<file path="src/rtl/activation_arbiter.sv">
`default_nettype none
// ============================================================================
//  Module      : activation_arbiter
//  Description : Arbitrates N_REQ requesters onto one shared, fixed-latency
//                activation unit. Each winner is served one at a time:
//                grant -> launch -> wait LATENCY -> return result.
//                Arbitration is round-robin by default. Define the macro
//                ACT_FIXED_PRIORITY_EN to select fixed priority instead,
//                where the lowest asserted index wins.
//  Revision    : 1.0  initial release
// ============================================================================
module activation_arbiter #(
    parameter int N_REQ   = 4,
    parameter int DATA_W  = 16,
    parameter int OUT_W   = 8,
    parameter int LATENCY = 16
) (
    input  logic                      clk,
    input  logic                      reset,
    input  logic [N_REQ-1:0]          req,
    input  logic [N_REQ*DATA_W-1:0]   req_data,
    output logic [N_REQ-1:0]          gnt,
    output logic [DATA_W-1:0]         act_in,
    output logic                      act_start,
    input  logic [OUT_W-1:0]          act_out,
    output logic [OUT_W-1:0]          res_data,
    output logic [N_REQ-1:0]          res_valid,
    output logic                      busy
);

    localparam int              c_IDX_W  = (N_REQ > 1) ? $clog2(N_REQ) : 1;
    localparam int              c_CNT_W  = 8;
    localparam logic [c_CNT_W-1:0] c_LAT_M1 = c_CNT_W'(LATENCY - 1);
    localparam logic [c_IDX_W-1:0] c_LAST   = c_IDX_W'(N_REQ - 1);
    localparam logic [N_REQ-1:0]   c_ONE    = N_REQ'(1);

    typedef enum logic [1:0] {
        S_IDLE   = 2'd0,
        S_ISSUE  = 2'd1,
        S_WAIT   = 2'd2,
        S_RETURN = 2'd3
    } state_t;

    state_t              r_state,      w_state_nxt;
    logic [c_IDX_W-1:0]  r_owner,      w_owner_nxt;
    logic [c_CNT_W-1:0]  r_cnt,        w_cnt_nxt;
    logic [N_REQ-1:0]    r_gnt,        w_gnt_nxt;
    logic [DATA_W-1:0]   r_act_in,     w_act_in_nxt;
    logic                r_act_start,  w_act_start_nxt;
    logic [OUT_W-1:0]    r_res_data,   w_res_data_nxt;
    logic [N_REQ-1:0]    r_res_valid,  w_res_valid_nxt;
    logic [c_IDX_W-1:0]  w_pick;

    // Per-requester view of the packed operand bus.
    logic [DATA_W-1:0]   w_opnd [N_REQ];

    genvar gi;
    generate
        for (gi = 0; gi < N_REQ; gi++) begin : g_unpack
            assign w_opnd[gi] = req_data[gi*DATA_W +: DATA_W];
        end
    endgenerate

`ifdef ACT_FIXED_PRIORITY_EN
    // Fixed priority: lowest asserted index wins (scan high to low, last hit kept).
    always_comb begin
        w_pick = '0;
        for (int k = N_REQ - 1; k >= 0; k--) begin
            if (req[k]) begin
                w_pick = c_IDX_W'(k);
            end
        end
    end
`else
    logic [c_IDX_W-1:0]  r_ptr;
    logic [c_IDX_W:0]    w_sum [N_REQ];
    logic [c_IDX_W-1:0]  w_idx [N_REQ];

    // Rotated search order: candidate k is (ptr + k) mod N_REQ.
    always_comb begin
        for (int k = 0; k < N_REQ; k++) begin
            w_sum[k] = {1'b0, r_ptr} + (c_IDX_W + 1)'(k);
            if (w_sum[k] >= (c_IDX_W + 1)'(N_REQ)) begin
                w_sum[k] = w_sum[k] - (c_IDX_W + 1)'(N_REQ);
            end
            w_idx[k] = w_sum[k][c_IDX_W-1:0];
        end
    end

    // Round-robin: first asserted request at or after the pointer, wrapping.
    always_comb begin
        w_pick = '0;
        for (int k = N_REQ - 1; k >= 0; k--) begin
            if (req[w_idx[k]]) begin
                w_pick = w_idx[k];
            end
        end
    end

    // Pointer moves just past the owner when its result is returned.
    always_ff @(posedge clk) begin
        if (!reset) begin
            r_ptr <= '0;
        end else if (r_state == S_RETURN) begin
            r_ptr <= (r_owner == c_LAST) ? '0 : r_owner + 1'b1;
        end
    end
`endif

    // Next-state and next-output decode; pulses default low every cycle.
    always_comb begin
        w_state_nxt     = r_state;
        w_owner_nxt     = r_owner;
        w_cnt_nxt       = r_cnt;
        w_act_in_nxt    = r_act_in;
        w_res_data_nxt  = r_res_data;
        w_gnt_nxt       = '0;
        w_act_start_nxt = 1'b0;
        w_res_valid_nxt = '0;
        case (r_state)
            S_IDLE: begin
                if (|req) begin
                    w_owner_nxt  = w_pick;
                    w_act_in_nxt = w_opnd[w_pick];
                    w_gnt_nxt    = c_ONE << w_pick;
                    w_state_nxt  = S_ISSUE;
                end
            end
            S_ISSUE: begin
                w_act_start_nxt = 1'b1;
                w_cnt_nxt       = '0;
                w_state_nxt     = S_WAIT;
            end
            S_WAIT: begin
                w_cnt_nxt = r_cnt + 1'b1;
                if (r_cnt == c_LAT_M1) begin
                    w_state_nxt = S_RETURN;
                end
            end
            S_RETURN: begin
                w_res_data_nxt  = act_out;
                w_res_valid_nxt = c_ONE << r_owner;
                w_state_nxt     = S_IDLE;
            end
            default: begin
                w_state_nxt = S_IDLE;
            end
        endcase
    end

    // State and registered outputs; reset wins over every transition.
    always_ff @(posedge clk) begin
        if (!reset) begin
            r_state     <= S_IDLE;
            r_owner     <= '0;
            r_cnt       <= '0;
            r_gnt       <= '0;
            r_act_in    <= '0;
            r_act_start <= 1'b0;
            r_res_data  <= '0;
            r_res_valid <= '0;
        end else begin
            r_state     <= w_state_nxt;
            r_owner     <= w_owner_nxt;
            r_cnt       <= w_cnt_nxt;
            r_gnt       <= w_gnt_nxt;
            r_act_in    <= w_act_in_nxt;
            r_act_start <= w_act_start_nxt;
            r_res_data  <= w_res_data_nxt;
            r_res_valid <= w_res_valid_nxt;
        end
    end

    assign gnt       = r_gnt;
    assign act_in    = r_act_in;
    assign act_start = r_act_start;
    assign res_data  = r_res_data;
    assign res_valid = r_res_valid;
    assign busy      = (r_state != S_IDLE);

endmodule
`default_nettype wire

</file>
<file path="config.mk">
export PLATFORM = ihp-sg13g2
export DESIGN_NAME = activation_arbiter
export DESIGN_NICKNAME = d
export VERILOG_FILES = /design/src/rtl/activation_arbiter.sv
export SDC_FILE = /design/constraint.sdc
export NUM_CORES = 1
export LEC_CHECK = 0
export BUFFER_PORTS_ARGS = -buffer_cell sg13g2_buf_4
export CAP_MARGIN = 20
export CORE_MARGIN = 22
export CORE_UTILIZATION = 50
export CTS_CLUSTER_SIZE = 8
export DETAILED_ROUTE_END_ITERATION = 6
export GPL_ROUTABILITY_DRIVEN = 0
export PLACE_DENSITY = 0.77
export SLEW_MARGIN = 5
export SYNTH_ARGS = -nofsm -noshare
export SYNTH_HDL_FRONTEND = slang
export SYNTH_SLANG_ARGS = --single-unit
</file>
<file path="constraint.sdc">
create_clock -name clk -period 1.3 [get_ports clk]
set_clock_uncertainty 0.05 [all_clocks]
set_input_delay 0.26 -clock clk [delete_from_list [all_inputs] [get_ports clk]]
set_output_delay 0.26 -clock clk [all_outputs]
set_load 0.05 [all_outputs]
</file>
* After elaboration in Yosys (flattened, before gate mapping)
Cells that the tools add are included.
** Word-level totals
- Register bits after elaboration :: 47
- Latch bits :: 0
- Bits in writable memories :: 0
- Memory bits (read-only) :: 0
- Input bits :: 78
- Output and inout port bits :: 34
- Memories kept :: 0
** Operators by class
- $add $sub $neg :: 9
- $mul :: 0
- Divide/modulo/power cells :: 0
- Magnitude comparators :: 9
- Equal/unequal tests :: 7
- Shift operators :: 2
- Muxes and demuxes :: 25
- Bitwise gates (word level) :: 1
- Reductions and logical operators :: 8
** Operators with widths (number)
- binary-select mux 16 bit (select 2 bit) :: 1
- two-way mux 16 bit :: 2
- two-way mux 2 bit :: 11
- one-hot mux 8 bit (2 select lines) :: 1
- >= comparator 3 bit, second input constant :: 4
- < comparator 2 x 3 -> 1 bit, second input constant :: 4
- adder 8 x 1 -> 8 bit, second input constant :: 1
- binary-select mux 1 bit (select 2 bit) :: 4
- == test 8 x 4 -> 1 bit, second input constant :: 1
- one-hot mux 2 bit (4 select lines) :: 1
- left shift 1 x 2 -> 4 bit, first input constant :: 2
- subtractor 2 x 1 -> 2 bit, second input constant :: 4
- adder 2 x 2 -> 3 bit, second input constant :: 2
- == test 2 bit, second input constant :: 3
- AND reduction 2 bit :: 3
- two-way mux 1 bit :: 5
- != test 2 bit, second input constant :: 2
- nonzero test 2 bit :: 2
- OR reduction 4 bit :: 1
- adder 2 x 1 -> 3 bit, second input constant :: 1
- >= comparator 2 x 3 -> 1 bit, second input constant :: 1
- inverter 2 -> 3 bit :: 1
- AND reduction 3 bit :: 1
- adder 2 x 1 -> 2 bit, second input constant :: 1
- other kinds (2) :: 2

* Longest topological paths before layout
Gate-level depths: netlist of the first run.
- Depth after elaboration :: 13
- Gate-level depth with buffers :: 7

* Least setup slack after synthesis of the first run
Ideal clock, no wire load.
- Kind :: reg-to-reg
- From :: register r_state[1]
- To :: register r_gnt[2] (netlist: gnt[2])
- Arrival time :: 1137 ps
- Path slack :: -6 ps
- Stages on the path, launching flop included :: 8
- Path buffers :: 3
- Cell sequence :: dfrbpq_1 -> or2_1 -> or2_1 -> buf_2 -> a221oi_1 -> buf_2 -> buf_4 -> and3_1
** Between the ends
- Longest elaborated chain between the ends :: 2
** RTL lines
- from (decl) :: line 44 : state_t r_state, w_state_nxt;
- from (signal assigned) :: line 163 : r_state <= w_state_nxt;
- zero test 2 bit :: line 120 : case (r_state)
- AND reduction 3 bit (no line)
- to (signal assigned) :: line 166 : r_gnt <= w_gnt_nxt;
- to (decl) :: line 47 : logic [N_REQ-1:0] r_gnt, w_gnt_nxt;
Every way passes these cells.
A chain may end at the register's enable or synchronous reset.

* Final worst setup path of the first run
- From :: register r_ptr[1]
- To :: register r_act_in[15] (netlist: act_in[15])
** Between the ends
- Longest elaborated chain between the ends :: 13
- Elaborated cells on any way between the ends :: 31
** RTL lines
- from (decl) :: line 75 : logic [c_IDX_W-1:0] r_ptr;
- from (signal assigned) :: line 105 : r_ptr <= (r_owner == c_LAST) ? '0 : r_owner + 1'b1;
- adder 2 x 2 -> 3 bit :: line 82 : w_sum[k] = {1'b0, r_ptr} + (c_IDX_W + 1)'(k);
- >= comparator 3 bit / subtractor 2 x 1 -> 2 bit (equally long branches) :: line 83, 84
- two-way mux 2 bit :: line 83 : if (w_sum[k] >= (c_IDX_W + 1)'(N_REQ)) begin
- binary-select mux 1 bit (select 2 bit) :: line 94 : if (req[w_idx[k]]) begin
- two-way mux 1 bit (not written as such) :: line 94
- two-way mux 2 bit (3 in a row) :: line 94
- two-way mux 2 bit * :: line 94
- inverter 2 -> 3 bit (not written as such) * :: line 124 : w_act_in_nxt = w_opnd[w_pick];
- binary-select mux 16 bit (select 2 bit) * :: line 124
- two-way mux 16 bit (not written as such) * (2 in a row) :: line 124
- to (signal assigned) :: line 167 : r_act_in <= w_act_in_nxt;
- to (decl) :: line 48 : logic [DATA_W-1:0] r_act_in, w_act_in_nxt;
Every way passes the cells marked *; elsewhere a longest branch is shown, timed or not. The select of a mux whose other input is x is not followed.

==> flow_metrics.env, run 1 <==
export IMPL_fp_dieW_microns=141.5
export IMPL_wl_metal3_mm=5.181
export IMPL_slowest_delay_ns=0.22
export IMPL_cts_buffer_depth=2
export IMPL_rsz0062_at_grt="false"
export IMPL_path_max_fanout=7
export IMPL_crit_chain="nand2b_1, a21oi_2, buf_1, buf_1, or4_1, o21ai_1, a221oi_1"
export IMPL_gr_total_overflow=0
export IMPL_netlist_cell_type_count=31
export IMPL_ys_seq_area_frac=0.4840
export IMPL_intPower_mw=2.707
export IMPL_whs_ns=0.1595
export IMPL_start_util=0.5167
export IMPL_metal4WireLength_microns=513
export IMPL_top_level_ports=112
export IMPL_grtUsageTotal=0.08495
export IMPL_detail_route_antenna_nets=0
export IMPL_cts_max_level=3
export IMPL_cpMaxStageDelayCell="dfrbpq_2"
export IMPL_dpl_cell_area_sq_um=6877
export IMPL_clkTransAtPathRegs_ns=0.05
export IMPL_postCtsHoldBufs=0
export IMPL_crit_type="flop to flop"
export IMPL_arrival_ns=1.28
export IMPL_ir_drop_mv=6.808
export IMPL_dp_cells=471
export IMPL_numClockSinks=47
export IMPL_multiInputGateArea_sq_um=2201
export IMPL_avgRoutedWirePerCell_microns=25.48
export IMPL_regArea_sq_um=2304
export IMPL_wl_metal2_mm=6.637
export IMPL_numCtsBuffers=9
export IMPL_p_comb_frac=0.230
export IMPL_synth_top_flop_cell="dfrbpq_1"
export IMPL_timing_final_ws_setup_ns=0.05404
export IMPL_power_total_mw=3.525
export IMPL_yosys_warnings=1
export IMPL_die_y_microns=141.5
export IMPL_cap_violations=0
export IMPL_core_area_sq_um=9208
export IMPL_dieArea_sq_um=20040
export IMPL_worstMarginPinSlew_ns=0.2179
export IMPL_nets=563
export IMPL_fillCellCount=419
export IMPL_cellLeakagePower_nw=185.9
export IMPL_final_cells=484
export IMPL_clock_latency_ns=0.23
export IMPL_min_period_ns=1.246
export IMPL_power_density_nw_per_um2=500.5
export IMPL_grt_max_degree=9
export IMPL_hpwl_mm=10.23
export IMPL_path_delay_family="compound AO/OA/AOI/OAI gates"
export IMPL_startpoint_type="flop"
export IMPL_setup_viol=0
export IMPL_design_area_sq_um=7044
export IMPL_synth_avg_cell_area_sq_um=16.46
export IMPL_hp_class="input pin to flop"
export IMPL_fp_row_count=25
export IMPL_synthesis_area_sq_um=4757
export IMPL_relSlewSlack=0.9131
export IMPL_finalMaxSlewViolations=0
export IMPL_clockRootBuffer="buf_4"
export IMPL_seq_power_share=0.607
export IMPL_cp_data_required_time_ns=1.34
export IMPL_net_switching_power_uw=818.0
export IMPL_drc=0
export IMPL_post_route_util=0.7649
export IMPL_endpoint_kind="flop"
export IMPL_syn_instance_count=289
export IMPL_grt_pass1_wl_mm=18.45
export IMPL_period_share=0.9584
export IMPL_routed_wl_mm=12.33
export IMPL_via_count=2697
export IMPL_final_hold_violation_count=0
export IMPL_drv_fanout=0
export IMPL_p_sw_frac=0.2321
export IMPL_firstDrtPassIters=6
export IMPL_first_iter_violations=208
export IMPL_dp_slack_ns=-0.01832
export IMPL_fmaxAchievable_ghz=0.8026
export IMPL_clkPwrFrac=0.163
export IMPL_syn_to_final_growth_pct=48.05
export IMPL_outcome="finished clean"
export IMPL_tapCellCount=0
export IMPL_finalSetupTns_ns=0
export IMPL_routed_via_density=5.572
export IMPL_port_buffers=111
export IMPL_drive_gt1_frac=0.2913
export IMPL_path_buf_inv=2
export IMPL_diodes=0
export IMPL_synth_seq_cells=47
export IMPL_cp_common_cell="buf_1"
export IMPL_grt_pass1_vias=2787
export IMPL_cts_tree="done"
export IMPL_dr_max_layer_used="Metal4"
export IMPL_antenna_found_initial=0
[cell type report]
type,instances,share of cell area
clock buffers,9,0.01855
clock inverters,1,0.0007728
inverters,7,0.005410
multi-input cells,212,0.3125
flip-flops and latches,47,0.3272
tie cells,47,0.04843
repair buffers,161,0.2872
[per-layer routing]
metal,vias to the layer above,global-route usage
Metal2,1189,0.2239
Metal5,-,0
Metal1,1452,-
Metal3,56,0.1244
Metal4,0,0.004728
[worst paths after layout]
| kind | from | to | depth (start not counted) | slack [ns] |
|---|---|---|---|---|
| min | act_out[5] | res_data[5] | 3 | 0.16 |
| max | r_ptr[1] | act_in[15] | 7 | 0.05 |
| min reg2reg | res_data[5] | res_data[5] | 2 | 0.26 |
| max reg2reg | r_ptr[1] | act_in[15] | 7 | 0.05 |
[placed cells by master (no fill, tap or decap), types with 7 or more instances in the layout]
| cell | count |
|---|---|
| buf_4 | 120 |
| tiehi | 47 |
| dfrbpq_1 | 46 |
| buf_1 | 39 |
| o21ai_1 | 36 |
| nand2_1 | 18 |
| a21oi_1 | 18 |
| and2_1 | 18 |
| a221oi_1 | 17 |
| a22oi_1 | 17 |
| nor2_1 | 16 |
| or4_1 | 16 |
| nand3_1 | 14 |
| buf_2 | 9 |
| inv_1 | 8 |
| nand2b_1 | 7 |
[registers in the layout (all words and copies together) (netlist names)]
register	cells
act_in	16
r_cnt	8
res_data	8
gnt	4
res_valid	4
r_owner	2
r_ptr	2
r_state	2
act_start	1
[timing repair]
action / in CTS / in global routing
pin swaps: 0 / 1
setup buffers: 0 / 3
gates resized for setup: 1 / 2
setup endpoints to repair: 1 / 14
cloned: 0 / 0
[power groups by stage]
stage	Combinational (mW)	Sequential [mW]	Clock [mW]
2_1_floorplan	0.293	2.31	0
3_3_place_gp	0.794	2.16	0
3_5_place_dp	0.806	2.16	0
4_1_cts	0.809	2.14	0.589
5_1_grt	0.870	2.14	0.633
6_report	0.812	2.14	0.575
[tightest hold or removal path: cells and delay by family]
family | cells | cell delay [ns]
compound gates | 1 | 0.05
buf+inv | 1 | 0.06
simple gates | 1 | 0.04
[cell families after synthesis]
family | after synthesis | synth area share
compound gates | 92 | 0.2051
xor+xnor | 1 | 0.003052
buf+inv | 29 | 0.05226
flops | 47 | 0.4840
mux | 5 | 0.01907
other cells | 1 | 0.001526
simple gates | 114 | 0.2350
[synth_stat cells (4+ instances only)]
cell type	number	area, sq um
a21oi_1	18	163.3
a221oi_1	17	246.8
a22oi_1	17	184.4
and2_1	18	163.3
buf_1	16	116.1
dfrbpq_1	47	2302
inv_1	7	38.10
mux2_1	5	90.72
nand2_1	18	130.6
nand2b_1	7	63.50
nand3_1	14	127.0
nand4_1	4	43.55
nor2_1	16	116.1
nor2_2	4	43.55
nor3_1	4	36.29
o21ai_1	36	326.6
or4_1	16	232.2
Note: power is estimated with default switching activity, not from simulation.
==> run 2: changes to the inputs <==
Settings changed: CORE_UTILIZATION 50 to 54, PLACE_DENSITY 0.77 to 0.83, RECOVER_POWER set to 100.
Clock period 1.3 ns to 1.6 ns, I/O delays scaled along.
==> run 2 against run 1 <==
Compared with the run above:
- cell count decreased by 0.83%
- sequential share of layout area increased by 1.5 points
- worst hold slack improved by 0.058 ns
- critical endpoint is now act_in[11]
- maximum frequency decreased by 15%
- worst setup slack improved by 0.081 ns
- via count increased by 4.3%
- die area decreased by 5.1%
- sequential cell count unchanged
- non-clock buffer count decreased by 4
- wire length increased by 7.8%
- clock-buffer cell count unchanged
==> flow_metrics.env, run 2 (same netlist as run 1, synthesis figures left out) <==
export IMPL_min_period_ns=1.465
export IMPL_finalMaxSlewViolations=0
export IMPL_port_buffers=111
export IMPL_cap_violations=0
export IMPL_final_hold_violation_count=0
export IMPL_routed_wl_mm=13.29
export IMPL_antenna_found_initial=0
export IMPL_metal4WireLength_microns=745
export IMPL_syn_to_final_growth_pct=41.34
export IMPL_timing_final_ws_setup_ns=0.1352
export IMPL_net_switching_power_uw=669.3
export IMPL_first_iter_violations=241
export IMPL_cp_startpoint="r_ptr[1]"
export IMPL_reg2regPathDepth=7
export IMPL_r2r_start="r_ptr[1]"
export IMPL_firstDrtPassIters=4
export IMPL_tapCellCount=0
export IMPL_avgRoutedWirePerCell_microns=27.69
export IMPL_cts_max_level=3
export IMPL_routed_via_density=5.863
export IMPL_p_comb_frac=0.215
export IMPL_final_cell_mix="buf_4 (86), buf_1 (75), dfrbpq_1 (47), tiehi (47), o21ai_1 (36)"
export IMPL_core_area_sq_um=8491
export IMPL_r2r_slack_ns=0.14
export IMPL_drc=0
export IMPL_diodes=0
export IMPL_nets=559
export IMPL_largest_register_ffs=16
export IMPL_intPower_mw=2.134
export IMPL_crit_type="flop to flop"
export IMPL_top_level_ports=112
export IMPL_grtUsageTotal=0.09657
export IMPL_setup_viol=0
export IMPL_reg2reg_to="act_in[11]"
export IMPL_dp_slack_ns=-0.09342
export IMPL_grt_pass1_wl_mm=20.51
export IMPL_fp_row_count=24
export IMPL_power_total_mw=2.804
export IMPL_design_area_sq_um=6724
export IMPL_dieArea_sq_um=19010
export IMPL_power_density_nw_per_um2=417.0
export IMPL_clockRootBuffer="buf_4"
export IMPL_drv_fanout=0
export IMPL_fmaxAchievable_ghz=0.6827
export IMPL_startpoint_type="flop"
export IMPL_cp_data_required_time_ns=1.62
export IMPL_detail_route_antenna_nets=0
export IMPL_min_from="act_out[7]"
export IMPL_via_count=2814
export IMPL_path_max_fanout=8
export IMPL_rsz0062_at_grt="false"
export IMPL_endpoint_kind="flop"
export IMPL_clkTransAtPathRegs_ns=0.05
export IMPL_grt_pass1_vias=2894
export IMPL_clock_latency_ns=0.23
export IMPL_gr_total_overflow=0
export IMPL_dpl_cell_area_sq_um=6829
export IMPL_period_share=0.9155
export IMPL_cellLeakagePower_nw=153.3
export IMPL_p_sw_frac=0.2387
export IMPL_clkPwrFrac=0.166
export IMPL_wl_metal2_mm=7.364
export IMPL_relSlewSlack=0.8914
export IMPL_seq_power_share=0.618
export IMPL_hp_class="input pin to flop"
export IMPL_outcome="finished clean"
export IMPL_ir_drop_mv=4.132
export IMPL_final_common_cell="buf_4"
export IMPL_fp_dieW_microns=137.9
export IMPL_numClockSinks=47
export IMPL_die_y_microns=137.9
export IMPL_wl_metal3_mm=5.179
export IMPL_worstMarginPinSlew_ns=0.2724
export IMPL_hpwl_mm=10.96
export IMPL_numCtsBuffers=9
export IMPL_start_util=0.5603
export IMPL_cts_buffer_depth=2
export IMPL_drive_gt1_frac=0.2063
export IMPL_cts_tree="done"
export IMPL_grt_max_degree=9
export IMPL_cp_endpoint="act_in[11]"
export IMPL_arrival_ns=1.49
## run 2: cell count changes in the layout (fill, tap and decap cells not counted)
| cell | delta |
|---|---|
| buf_8 | -2 |
| dfrbpq_1 | +1 |
| or2_2 | -1 |
| buf_4 | -34 |
| dfrbpq_2 | -1 |
| buf_2 | -4 |
| buf_1 | +36 |
| or2_1 | +1 |
## run 2: how the worst min path moves through the flow
stage,endpoint,slack (ns),cells after the start
finish,res_data[7],0.22,3
floorplan,res_valid[2],0.23,1
detailed placement,res_data[7],0.25,2
global route,res_data[7],0.21,3
global placement,res_data[2],0.24,2
CTS,res_data[7],0.21,3
## run 2: what timing repair did
item / 4_1_cts / 5_1_grt
hold buffers: 0 / 0
gates resized for setup: 0 / 0
endpoints found under the setup margin: 0 / 2
endpoints found under the hold margin: 0 / 0
setup buffers: 0 / 2
## run 2: layer usage
metal	part of all wire	track usage
Metal2	0.55	0.2750
Metal3	0.39	0.1271
Metal4	0.056	0.003894
Metal5	0	0
## run 2: cell type report
cell class	instances	area (sq um)
Clock buffer	9	130.6
Clock inverter	1	5.443
Fill cell	373	1767
Inverter	7	38.10
Multi-Input combinational cell	212	2199
Sequential cell	47	2302
Tie cell	47	341.1
Timing Repair Buffer	157	1707
## run 2: critical path: stages (launching register included)
cell	delay (ns)
dfrbpq_1	0.21
buf_1	0.12
nand2b_1	0.09
a21oi_2	0.13
nor3_2	0.27
buf_2	0.20
o21ai_1	0.09
a221oi_1	0.15
## run 2: metrics by stage
step / instances / hold WS, ns / setup TNS [ns] / util
finish: 480 / 0.2176 / 0 / 0.7919
global route: 480 / 0.2064 / 0 / 0.7919
CTS: 478 / 0.2062 / 0 / 0.8203
detailed placement: 468 / 0.2459 / -0.1778 / 0.8043
global placement: 468 / 0.2401 / -0.1422 / 0.8043
floorplan: 335 / 0.2287 / 0 / -
## run 2: power groups by stage
stage / registers, mW / logic, mW / clock network [mW]
after floorplan: 1.87 / 0.237 / 0
after detailed placement: 1.76 / 0.652 / 0
after global routing: 1.74 / 0.651 / 0.511
after CTS: 1.74 / 0.655 / 0.477
after global placement: 1.76 / 0.637 / 0
final: 1.73 / 0.604 / 0.466
